<file path="config.mk">
export PLATFORM = ihp-sg13g2
export DESIGN_NAME = uart_tx
export DESIGN_NICKNAME = d
export VERILOG_FILES = /design/src/rtl/uart_tx.sv
export SDC_FILE = /design/constraint.sdc
export NUM_CORES = 1
export LEC_CHECK = 0
export BUFFER_PORTS_ARGS = -buffer_cell sg13g2_buf_2
export CAP_MARGIN = 20
export CORE_AREA = 20 20 83 86
export CTS_BUF_LIST = sg13g2_buf_8
export DETAILED_ROUTE_END_ITERATION = 16
export DIE_AREA = 0 0 103 106
export PLACE_DENSITY = 0.79
export SLEW_MARGIN = 20
export SYNTH_ARGS = -nofsm -noshare
export SYNTH_HDL_FRONTEND = slang
export SYNTH_SLANG_ARGS = --single-unit
</file>
<file path="constraint.sdc">
create_clock -name clk -period 1.1 [get_ports clk]
set_clock_uncertainty 0.05 [all_clocks]
set_input_delay 0.11 -clock clk [delete_from_list [all_inputs] [get_ports clk]]
set_output_delay 0.11 -clock clk [all_outputs]
set_load 0.1 [all_outputs]
</file>
<file path="src/rtl/uart_tx.sv">
// uart_tx: 8N1 serializer that pops bytes from a fifo and shifts them out LSB first with an internal baud divider
module uart_tx #(
  parameter int WIDTH        = 8,
  parameter int CLKS_PER_BIT = 16,
  parameter int CNT_WIDTH    = $clog2(CLKS_PER_BIT)
) (
  input  logic             clk,
  input  logic             rst_n,
  input  logic             tx_en,
  input  logic             fifo_empty,
  input  logic [WIDTH-1:0] fifo_data,
  output logic             fifo_rd_en,
  output logic             tx,
  output logic             busy,
  output logic             tx_done
);
  localparam int IW = WIDTH > 1 ? $clog2(WIDTH) : 1;
  typedef enum logic [2:0] {IDLE, LOAD, START, DATA, STOP} state_t;
  state_t state, state_nx;
  logic [CNT_WIDTH-1:0] baud_cnt, baud_nx;
  logic [IW-1:0] bit_idx, idx_nx;
  logic [WIDTH-1:0] shift, shift_nx;
  logic baud_tc, last, tx_nx;
  always_ff @(posedge clk) begin
    if (!rst_n) begin
      state    <= IDLE;
      tx       <= 1'b1;
      baud_cnt <= '0;
      bit_idx  <= '0;
      shift    <= '0;
    end else begin
      state    <= state_nx;
      tx       <= tx_nx;
      baud_cnt <= baud_nx;
      bit_idx  <= idx_nx;
      shift    <= shift_nx;
    end
  end
  always_comb begin
    fifo_rd_en = (state == IDLE) & tx_en & ~fifo_empty & rst_n;
    busy       = state != IDLE;
    baud_tc    = baud_cnt == CNT_WIDTH'(CLKS_PER_BIT - 1);
    last       = bit_idx == IW'(WIDTH - 1);
    tx_done    = (state == STOP) & baud_tc;
    state_nx   = state;
    baud_nx    = baud_tc ? '0 : baud_cnt + 1'b1;
    idx_nx     = bit_idx;
    shift_nx   = shift;
    case (state)
      IDLE: begin
        state_nx = fifo_rd_en ? LOAD : IDLE;
        baud_nx  = '0;
      end
      LOAD: begin
        state_nx = START;
        shift_nx = fifo_data;
        baud_nx  = '0;
      end
      START: if (baud_tc) begin
        state_nx = DATA;
        idx_nx   = '0;
      end
      DATA: if (baud_tc) begin
        shift_nx = shift >> 1;
        idx_nx   = last ? '0 : bit_idx + 1'b1;
        state_nx = last ? STOP : DATA;
      end
      STOP: if (baud_tc) state_nx = IDLE;
      default: state_nx = IDLE;
    endcase
    tx_nx = state_nx == START ? 1'b0 : state_nx == DATA ? shift_nx[0] : 1'b1;
  end
endmodule
</file>
# Word-level counts from Yosys, hierarchy flattened
# Cells that the tools add are included.
[word_totals]
ff_bits = 19
in_bits = 12
output_inout_bits = 4
wordCells = 45
[classes]
addsub = 2
n_eq_ne = 10
mux = 14
bitwise = 6
reduce_logical = 7
[ops]
columns = ["operator", "n"]
rows = [
  ["3-bit 2-to-1 mux", 7],
  ["8-bit case mux with 2 select lines", 1],
  ["3-bit case mux with 5 select lines", 1],
  ["3-bit by 2-bit equality test with 1-bit output, second input constant", 4],
  ["8-bit 2-to-1 mux", 1],
  ["3-bit equality test, second input constant", 2],
  ["3-bit case mux with 2 select lines", 1],
  ["4-bit by 1-bit adder with 4-bit output, second input constant", 1],
  ["1-bit bitwise AND", 4],
  ["4-bit equality test, second input constant", 1],
  ["2-bit != test, second input constant", 2],
  ["2-bit nonzero test", 2],
  ["4-bit OR reduction", 1],
  ["3-bit by 1-bit adder with 3-bit output, second input constant", 1],
  ["3-bit by 1-bit equality test with 1-bit output, second input constant", 1],
  ["3-bit zero test", 1],
  ["1-bit 2-to-1 mux", 3],
  ["3-bit AND reduction", 1],
  ["3-bit nonzero test", 1],
  ["1-bit NOT", 2],
  ["2-bit AND reduction", 1],
]

# Depth between registers and ports, before layout
# Gate-level depths: netlist of the first run.
[depth]
ltp_word = 9
mapped_depth = 5
depth_no_buf = 4

# Worst setup path after synthesis of the first run
# OpenSTA, ideal clock, no wires.
[synth_path]
kind = "register to output"
from = "register baud_cnt[1]"
to = "output port tx_done"
t_arrival_ns = 0.888
t_required_ns = 0.940
path_slack_ns = 0.052
path_stages_with_launch = 4
path_buffers = 1
path_cell_list = "dfrbpq_1 -> and4_2 -> buf_8 -> and3_1"
[synth_via]
elab_chain_cells = 2
[synth_rtl]
columns = ["element", "line", "text"]
rows = [
  ["start: declaration", "20", "logic [CNT_WIDTH-1:0] baud_cnt, baud_nx;"],
  ["start signal: assignment", "34", "baud_cnt <= baud_nx;"],
  ["4-bit equality test", "42", "baud_tc = baud_cnt == CNT_WIDTH'(CLKS_PER_BIT - 1);"],
  ["1-bit bitwise AND", "44", "tx_done = (state == STOP) & baud_tc;"],
  ["end: declaration", "15", "output logic tx_done"],
]
# No other way between the ends.

# Final worst setup path of the first run
[layout_path]
from = "register baud_cnt[1]"
to = "register bit_idx[1]"
[layout_via]
elab_chain_cells = 3
elab_cells_between_ends = 4
classes_between = "eq/ne (3); reduce/logical (1)"
[layout_rtl]
columns = ["element", "line", "text"]
rows = [
  ["4-bit equality test *", "42", ""],
  ["2-bit != test (no source line)", "-", ""],
  ["3-bit AND reduction (no source line) *", "-", ""],
  ["end signal: assignment", "35", "bit_idx <= idx_nx;"],
  ["end: declaration", "21", "logic [IW-1:0] bit_idx, idx_nx;"],
]
# Mark *: on every way between the ends. The rest lies on a longest branch, timed or not.
# A chain may end at the register's enable or synchronous reset.

==> results by stage, run 1 <==
Run status:
- The run finished with clean final reports.

Power and ir drop:
- The worst-case vdd ir drop is 4.24 mV.
- The total leakage power is 0.100 uW.
- Dividing total power by cell area gives a power density of 659 nW/um^2.
- The overall power after layout is 1560 uW.

STA:
- Once routing completed, OpenROAD measured the worst setup slack at 0.0416 ns.
- Dividing the final minimum period by the clock period gives 0.962.
- The post-layout minimum cycle time is 1.06 ns.
- The upper clock frequency limit is 0.945 GHz.
- The number of max-slew violations in the final report is 0.
- The pin slew with the least headroom to its limit is 0.224 ns.
- The max-fanout violation count is 0.
- The tightest slew margin relative to the limit is 0.911.
- The final hold violation count came to 0.
- Setup violations remaining at the end of the flow were counted as 0.

Setup path:
- The startpoint type of the worst setup path is a register.
- Walking the worst path, the cells encountered are and4_2 -> buf_1 -> and2_1 -> nand4_1 -> a21oi_1.
- The required time of the critical path is 1.07 ns.
- The worst setup path is of the reg2reg kind.
- In this run the critical register-to-register path is launched from baud_cnt[1].
- The slowest stage of the critical path belongs to the cell and4_2.
- STA classifies the critical path endpoint as a register.
- Along the worst path, the maximum fanout reaches 6.
- The largest stage delay on the critical path is 0.24 ns.
- The worst register-to-register path has a setup slack of 0.04 ns.
- The capture instance of the worst register-to-register path is bit_idx[1].
- STA puts the critical path data arrival time at 1.02 ns.
- The number of cells on the worst reg-to-reg path is 5.

Cells and area:
- In the layout the commonest cells are o21ai_1 (20), tiehi (19), dfrbpq_1 (18).
- The layout net count is 175.
- Of the cells placed in the final design, the portion with a size suffix greater than 1 is 0.191.
- The post-route standard cell area excluding fillers is 2370 sq um.
- Relative to the synthesized area, the layout overhead comes to 25.6%.
- The number of antenna diodes in the final layout is 0.
- Once layout is complete, the utilization of the core stands at 0.629.
- Leaving out fill and tap cells, the most frequent cell in the layout is o21ai_1.

Clocking:
- The clock tree root driver cell is buf_8.
- After clock tree synthesis, the clock-pin slew on the worst setup and hold paths is 0.02 ns.
- The H-tree was split into 2 levels.
- The number of buffers between clock root and the deepest sink is 2.
- For the worst-skew pair, the clock arrives at the later sink with an insertion delay of 0.14 ns.
- The clock sink count is 19.
- Buffers inserted during clock tree synthesis total 5.
- TritonCTS built the clock tree.

Routing:
- After the first detailed-routing iteration, the DRC count stood at 69.
- Summed over all layers, the routed wires come to 3.28 mm.
- The routed length on Metal4 is 128 um.
- The number of design rule violations left after detail routing is 0.
- The length of routed wiring on Metal2 is 1.93 mm.
- The wire length per cell after detailed routing is 20.3 um.
- The via count normalized by instance count is 5.72.
- The number of antenna-violating nets in the routed design is 0.
- The Metal3 wire length is 1.23 mm.
- The routed layout has 927 vias.
- The number of search-and-repair iterations in the first detailed-routing pass is 4.

Global route:
- The number of global-route vias before repair came to 883.
- The first global-routing pass estimated 5.25 mm of wire.
- The pin count of the biggest net entering global routing is 9.
- The global-route usage over all layers is 0.0452.
- The initial antenna violation count is 0.
- The aggregate global routing overflow is 0.

Floorplanning:
- The die extent in y is 106 um.
- The initial core utilization is 0.500.
- The die covers 10900 sq um.
- The well tap count is 0.
- The number of placement rows is 16.
- In this run the standard cell core region covers 3770 sq um.
- The floorplan step set the die width to 103 um.
- During I/O placement, the number of pins put on the boundary was 16.

Synthesis:
- In this run the mean area of a mapped cell was 16.3 sq um.
- For this run, the number of Yosys warnings is 1.
- Summing every instance area after synthesis gives 1890 sq um.
- The number of cells produced by synthesis is 116.
- In this run, synthesis produced a sequential element count of 19.
- For this run, the register share of the synthesized area comes to 0.493.
- The most used flip-flop cell after synthesis is dfrbpq_1.
- The number of distinct library cell variants in the gate-level netlist after synthesis is 26.

Hold path:
- Counting instances, the worst hold path has a depth of 2.
- In this run the most critical hold path is launched from rst_n.
- The tightest min-delay check is of the in2reg type.
- The capture endpoint of the worst hold path is state[2].

Place:
- Summed over all nets, the half-perimeter wirelength after detailed placement is 2.47 mm.
- The post-place instance area is 2210 sq um.
- The worst slack at placement is 0.0542 ns.
- The number of port buffers is 15.
- The final weighted congestion of routability-driven global placement is 0.487.

Flow run:
- The max-capacitance violation count is 0.
## stage by stage
step / hold slack, ns / std cells / TNS [ns]
global placement: 0.261 / 153 / 0
CTS: 0.110 / 159 / 0
global route: 0.110 / 162 / -0.0743
finish: 0.114 / 162 / 0
floorplan: 0.187 / 134 / 0
detailed placement: 0.258 / 153 / 0
## synth_stat cells (2+ instances only)
| master | count | area, sq um |
|---|---|---|
| o21ai_1 | 20 | 181 |
| dfrbpq_1 | 19 | 931 |
| a21oi_1 | 10 | 90.7 |
| nor2_1 | 9 | 65.3 |
| nand3b_1 | 8 | 102 |
| inv_1 | 7 | 38.1 |
| and2_1 | 5 | 45.4 |
| nand4_1 | 5 | 54.4 |
| nand3_1 | 4 | 36.3 |
| buf_8 | 3 | 70.8 |
| nand2_1 | 3 | 21.8 |
| nor2b_1 | 3 | 27.2 |
| nor3_1 | 3 | 27.2 |
| and3_1 | 2 | 25.4 |
| buf_1 | 2 | 14.5 |
| nand2b_1 | 2 | 18.1 |
| xor2_1 | 2 | 29.0 |
## registers in the layout (all words and copies together) (netlist names)
name / flops
bit_idx: 3
tx: 1
baud_cnt: 4
state: 3
shift: 8
## layer usage
metal	part of all wire	GRT usage	up-vias
Metal5	0	0	-
Metal4	0.039	0	0
Metal3	0.37	0.0586	29
Metal2	0.59	0.134	404
Metal1	-	-	494
## where the power goes
group	internal [uW]	total [uW]	switching (uW)
logic	37.9	95.4	57.5
registers	951	957	6.76
clock network	337	511	174
## cell families after synthesis
logic type	Yosys count	share of synthesized area
and+or+nand+nor	48	0.253
AOI/OAI and AO/OA	32	0.158
DFF	19	0.493
buffers and inverters	13	0.0701
xor gates and xnor gates	3	0.0231
other	1	0.00384
## critical path, delay by kind of cell, from the launching register on
kind | cells | cell delay (ns)
DFF | 1 | 0.22
and+or+nand+nor | 3 | 0.48
AOI/OAI and AO/OA | 1 | 0.09
buffers and inverters | 1 | 0.10
## final cells by class
| type | instances | area (sq um) |
|---|---|---|
| Fill cell | 197 | 1400 |
| Multi-Input combinational cell | 83 | 826 |
| Tie cell | 19 | 138 |
| Timing Repair Buffer | 28 | 314 |
| Sequential cell | 19 | 933 |
| Clock buffer | 5 | 118 |
| Inverter | 7 | 39.9 |
| Clock inverter | 1 | 5.44 |
## how the worst max path moves through the flow
stage | slack [ns] | depth (start not counted) | to | from
6_report | 0.04 | 5 | bit_idx[1] | baud_cnt[1]
5_1_grt | -0.04 | 5 | tx | baud_cnt[1]
4_1_cts | 0.001 | 3 | tx_done | baud_cnt[0]
3_5_place_dp | 0.05 | 5 | shift[5] | baud_cnt[1]
3_3_place_gp | 0.08 | 5 | shift[5] | baud_cnt[0]
2_1_floorplan | 0.05 | 3 | tx_done | baud_cnt[1]
## what timing repair did
item	in CTS	in global routing
hold buffers	0	0
endpoints found under the setup margin	0	13
setup buffers	0	3
gates resized for setup	0	7
No activity file was read; power rests on OpenSTA's default activity.
==> inputs of run 2 (changes only) <==
SETUP_SLACK_MARGIN = 0.05   (was default)
==> results by stage, run 2 (synthesis gave the netlist of run 1 again) <==
Cells and area:
- The largest registers in the layout are shift x8, baud_cnt x4.
- The number of flip-flops in the largest register is 8 (unchanged).
- The post-route standard cell area excluding fillers came to 2400 sq um (+1.2%).
- The top register by number of flip-flops is shift.
- The area growth from synthesis to layout is 27.2%.
- The multi-input logic area is 836 sq um (+1.3%).
- The top cell types in the final layout, fill and taps aside, are o21ai_1 (20), tiehi (19), buf_2 (16).
- The sequential standard cell area was 942 sq um (+0.97%).
- Leaving out fill and tap cells, the most frequent cell in the layout is o21ai_1.
- The layout net count is 176 (+0.57%).
- The share of cells above drive strength 1 is 0.233 (+0.0418).
- The total of fill cells in the finished design is 194 (-1.5%).
- The number of diodes is 0 (unchanged).

Floorplanning:
- The well tap count is 0 (unchanged).
- The die outline area is 10900 sq um (unchanged).
- The die extent in y is 106 um (unchanged).
- The placeable core region came to 3770 sq um (unchanged).
- The die width was 103 um (unchanged).
- The number of placement rows is 16 (unchanged).
- The initial core utilization is 0.500 (unchanged).
- The number of primary I/O pins came to 16 (unchanged).

Clocking:
- The number of hold buffers added after CTS is 0 (unchanged).
- The clock latency on the worst-skew pair is 0.14 ns (about the same).
- The clock sink count was 19 (unchanged).
- The number of CTS-inserted buffers is 5 (unchanged).
- The clock tree root driver cell is buf_8.
- The number of H-tree branching levels came to 2 (unchanged).
- The clock tree from TritonCTS is done.
- The number of buffers between clock root and the deepest sink is 2 (unchanged).
- The clock-pin slew of the registers on the worst-case setup and hold paths is 0.02 ns (about the same).

Setup path:
- The worst reg2reg path depth came to 5 (unchanged).
- The cell at the slowest stage of the critical path is and4_2.
- The startpoint type of the worst setup path is a register.
- The largest stage delay on the critical path is 0.22 ns (-0.02 ns).
- The required time of the critical path is 1.07 ns (about the same).
- The critical path goes through and4_2 -> buf_2 -> and2_1 -> nand4_1 -> a21oi_1.
- The critical path is of the reg2reg type.
- The maximum fanout along the worst path is 5 (-1).
- The worst setup path is captured at a register.
- The worst endpoint data arrival time is 0.99 ns (-0.03 ns).

STA:
- The tightest hold margin was 0.111 ns (-0.00343 ns).
- The total negative slack is 0 ns (unchanged).
- The upper clock frequency limit is 0.978 GHz (+3.5%).
- The post-layout minimum cycle time is 1.02 ns (-0.0361 ns).
- The share of the clock period used by the worst path after layout was 0.929 (-0.0328).
- The tightest slew margin relative to the limit is 0.910 (about the same).
- The final hold violation count is 0 (unchanged).
- Setup repair after global routing left no endpoint under its margin.
- The number of max-slew violations in the final report is 0 (unchanged).
- The max-fanout violation count was 0 (unchanged).
- The final count of negative-setup-slack endpoints is 0 (unchanged).
- The pin slew with the least headroom to its limit is 0.225 ns (+0.00106 ns).

Power and ir drop:
- The cell area power density is 652 nW/um^2 (-1.1%).
- The switching power summed over all nets is 238 uW (about the same).
- The net switching share of the total power is 0.152 (-0.000276).
- The fraction of power consumed by sequential logic is 0.612 (about the same).
- The worst-case vdd ir drop is 4.24 mV (-0.19%).
- The internal power component is 1330 uW (+0.14%).
- The part of the total power dissipated in combinational logic is 0.062 (about the same).
- The total leakage power is 0.0991 uW (-1.3%).
- The clock network power share is 0.326 (about the same).
- The overall power after layout was 1570 uW (+0.10%).

Routing:
- The detailed router's first-iteration violation count is 118 (+71%).
- The number of antenna-violating nets in the routed design was 0 (unchanged).
- The number of search-and-repair iterations in the first detailed-routing pass is 4 (unchanged).
- The via count normalized by instance count is 5.74 (+0.35%).
- The number of design rule violations left after detail routing was 0 (unchanged).
- The wire length per cell after detailed routing is 19.9 um (-1.9%).
- The routed via count is 936 (+0.97%).
- The total routed wirelength came to 3.24 mm (-1.3%).

Place:
- The placed wire-length estimate is 2.47 mm (unchanged).
- The number of port buffers is 15 (unchanged).
- The post-place instance area was 2210 sq um (unchanged).
- The final weighted congestion of routability-driven global placement is 0.487 (unchanged).

Global route:
- The pin count of the biggest net entering global routing was 9 (unchanged).
- The initial antenna violation count is 0 (unchanged).
- The global-route usage over all layers is 0.0453 (+0.0000963).
- The first-pass GRT wire length is 5.27 mm (+0.42%).
- The number of global-route vias before repair is 883 (unchanged).
- The aggregate global routing overflow is 0 (unchanged).

Hold path:
- The tightest min-delay check is of the in2reg type.
- The cell depth of the worst min-delay path is 2 (unchanged).

Run status:
- The run finished with clean final reports.

Flow run:
- The max-capacitance violation count is 0 (unchanged).
-- run 2: timing repair --
action,CTS,global route
gates resized for setup,2,11
pin swaps,0,5
setup buffers,1,3
endpoints found under the setup margin,5,17
-- run 2: path summary, 6_finish.rpt --
path	startpoint	end	slack, ns
setup / recovery	baud_cnt[2]	bit_idx[1]	0.08
hold / removal	rst_n	state[2]	0.11
setup reg to reg	baud_cnt[2]	bit_idx[1]	0.08
hold reg to reg	baud_cnt[1]	baud_cnt[1]	0.29
-- run 2: power groups by stage --
stage               Clock [uW]  Combinational (uW)  Sequential, uW
floorplan                    0                60.1             966
global placement             0                91.3             964
detailed placement           0                92.1             964
CTS                        519                93.2             957
global route               548                 105             959
finish                     510                96.4             959
-- run 2: worst max-delay path, delay by kind of cell (launching register included) --
kind / cells / cell delay (ns)
and+or+nand+nor: 3 / 0.46
DFF: 1 / 0.20
AOI/OAI and AO/OA: 1 / 0.09
buffers and inverters: 1 / 0.10
-- run 2: final cells by class --
class / instances / share of cell area
timing repair buffer: 29 / 0.134
sequential: 19 / 0.392
inverter: 7 / 0.0166
clock inverter: 1 / 0.00227
tie: 19 / 0.0574
clock buffer: 5 / 0.0491
multi-input combinational: 83 / 0.348
-- run 2: metrics by stage --
step | worst slack, ns | util | cells
after floorplan | 0.0520 | - | 134
after global placement | 0.0782 | 0.585 | 153
after detailed placement | 0.0542 | 0.585 | 153
after CTS | 0.0413 | 0.620 | 160
after global routing | 0.0405 | 0.637 | 163
final | 0.0776 | 0.637 | 163
-- run 2: routing by layer --
| metal | routed length [um] | vias up | share of wire | GRT usage |
|---|---|---|---|---|
| Metal5 | 6 | - | 0.0019 | 0 |
| Metal4 | 152 | 2 | 0.047 | 0 |
| Metal3 | 1190 | 36 | 0.37 | 0.0586 |
| Metal2 | 1900 | 400 | 0.59 | 0.134 |
| Metal1 | - | 498 | - | - |
==> inputs of run 3 (changes only) <==
PLACE_DENSITY = 0.7   (was 0.79)
==> results by stage, run 3 (synthesis gave the netlist of run 1 again) <==
Floorplanning:
- The die outline area is 10900 sq um (unchanged).
- The initial core utilization is 0.500 (unchanged).
- The die width is 103 um (unchanged).
- The die extent in y is 106 um (unchanged).
- The well tap count was 0 (unchanged).
- The number of primary I/O pins was 16 (unchanged).
- The placeable core region came to 3770 sq um (unchanged).
- The number of placement rows is 16 (unchanged).

Place:
- The post-place instance area came to 2190 sq um (-0.82%).
- The final weighted congestion of routability-driven global placement is 0.483 (-0.78%).
- The number of port buffers is 15 (unchanged).
- The placed wire-length estimate came to 2.48 mm (+0.63%).

Setup path:
- The required time of the critical path is 0.94 ns (-0.13 ns).
- The count of buffering cells on the critical path with inverters included came to 2 (+1).
- STA classifies the critical path startpoint as a register.
- The cell family contributing the most delay on the critical path is simple AND/OR/NAND/NOR gates.
- The worst setup path is of the reg2out kind.
- The worst setup path is captured at a primary output.
- Walking the worst path, the cells encountered are nor2b_2 -> nand4_1 -> inv_2 -> buf_16.
- The worst endpoint data arrival time is 0.84 ns (-0.15 ns).
- The cell at the slowest stage of the critical path is dfrbpq_1.
- The largest stage delay on the critical path is 0.26 ns (+0.04 ns).
- The maximum fanout along the worst path was 8 (+3).

Global route:
- The aggregate global routing overflow was 0 (unchanged).
- The initial antenna violation count came to 0 (unchanged).
- The first-pass GRT wire length is 5.28 mm (+0.13%).
- The number of global-route vias before repair is 901 (+2.0%).
- The global-route usage over all layers came to 0.0455 (+0.000193).
- The pin count of the biggest net entering global routing is 9 (unchanged).

Clocking:
- The number of H-tree branching levels was 2 (unchanged).
- The number of buffers between clock root and the deepest sink is 2 (unchanged).
- The clock tree root driver cell is buf_8.
- TritonCTS built the clock tree.
- The clock latency on the worst-skew pair is 0.14 ns (about the same).
- The clock sink count is 19 (unchanged).
- The number of CTS-inserted buffers was 5 (unchanged).
- The clock-pin slew of the registers on the worst-case setup and hold paths was 0.02 ns (about the same).
- The number of hold buffers added after CTS is 0 (unchanged).

Power and ir drop:
- The total leakage power is 0.0949 uW (-4.3%).
- The worst-case vdd ir drop was 7.74 mV (+83%).
- The overall power after layout is 1580 uW (+1.2%).
- The cell area power density is 655 nW/um^2 (+0.52%).

Cells and area:
- In the layout the commonest cells are o21ai_1 (20), tiehi (19), buf_2 (16).
- The total of fill cells in the finished design is 213 (+9.8%).
- The share of cells above drive strength 1 came to 0.208 (-0.0248).
- The most common cell after layout, fill and taps aside is o21ai_1.
- From synthesis to final layout, the design area changed by 28.1%.
- The largest registers in the layout are shift x8, baud_cnt x4.
- The top register by number of flip-flops is shift.
- The layout net count is 181 (+2.8%).
- The number of diodes came to 0 (unchanged).
- The number of flip-flops in the largest register is 8 (unchanged).
- The post-route standard cell area excluding fillers is 2420 sq um (+0.68%).

Routing:
- The Metal3 wire length is 1.45 mm (+22%).
- The number of design rule violations left after detail routing is 0 (unchanged).
- The highest metal layer with signal wires is Metal4.
- The total routed wirelength is 3.38 mm (+4.3%).
- The routed via count is 926 (-1.1%).
- The number of search-and-repair iterations in the first detailed-routing pass is 4 (unchanged).
- The length of routed wiring on Metal2 is 1.82 mm (-4.3%).
- The detailed router's first-iteration violation count came to 90 (-24%).
- The via count normalized by instance count is 5.51 (-4.0%).
- The routed length on Metal4 was 119 um (-22%).
- The number of antenna-violating nets in the routed design is 0 (unchanged).
- The wire length per cell after detailed routing came to 20.1 um (+1.2%).

Run status:
- The run finished with clean final reports.

STA:
- The post-layout minimum cycle time is 1.00 ns (-0.0204 ns).
- The final hold violation count is 0 (unchanged).
- The number of max-slew violations in the final report is 0 (unchanged).
- The pin slew with the least headroom to its limit is 0.225 ns (+0.0000939 ns).
- The max-fanout violation count was 0 (unchanged).
- The share of the clock period used by the worst path after layout is 0.911 (-0.0185).
- The upper clock frequency limit was 0.998 GHz (+2.0%).
- The tightest slew margin relative to the limit was 0.910 (about the same).
- The total negative slack is 0 ns (unchanged).
- The final count of negative-setup-slack endpoints was 0 (unchanged).
- Setup repair after global routing could not meet its margin everywhere.

Hold path:
- The path class of the tightest hold or removal check is in2reg.

Flow run:
- The max-capacitance violation count was 0 (unchanged).
-- run 3: cell count changes in the layout (fill, tap and decap cells not counted), sizes merged --
cell | before | now
buf | 34 | 39
-- run 3: cell type report --
class                      count  area [sq um]  area share
clock buffer                   5           118      0.0488
clock inverter                 1          5.44     0.00225
inverter                       7          39.9      0.0165
multi-input combinational     83           826       0.341
sequential                    19           938       0.388
tie                           19           138      0.0570
timing repair buffer          34           354       0.146
-- run 3: stage by stage --
step,hold WS [ns],util,worst slack [ns],std cells
2_1_floorplan,0.187,-,0.0520,134
3_3_place_gp,0.243,0.580,0.0872,153
3_5_place_dp,0.250,0.580,0.0443,153
4_1_cts,0.102,0.618,0.0455,159
5_1_grt,0.113,0.641,0.0308,168
6_report,0.110,0.641,0.0980,168
-- run 3: per-layer routing --
layer	up-vias	GRT usage
Metal4	0	0
Metal2	392	0.117
Metal1	506	-
Metal5	-	0
Metal3	28	0.0718
-- run 3: timing repair --
action / in CTS / in global routing
endpoints found under the setup margin: 3 / 13
gates resized for setup: 5 / 7
pin swaps: 2 / 6
setup buffers: 0 / 9
-- run 3: path summary, 6_finish.rpt --
check / startpoint / to / slack, ns / cells past startpoint
setup reg to reg: state[1] / tx / 0.1 / 5
hold / removal: rst_n / state[0] / 0.11 / 2
setup / recovery: state[2] / fifo_rd_en / 0.1 / 4
hold reg to reg: shift[3] / shift[3] / 0.28 / 2
-- run 3: worst register-to-register path, delay by kind of cell, from the launching register on --
kind | cells | stage delay [ns]
buffers and inverters | 2 | 0.22
flip-flops | 1 | 0.26
AO/OA/AOI/OAI | 1 | 0.06
AND/OR/NAND/NOR | 2 | 0.28
-- run 3: power by group --
group          switching (uW)  internal (uW)
logic                    59.5           43.7
clock network             187            337
registers                6.30            951
total                     252           1330
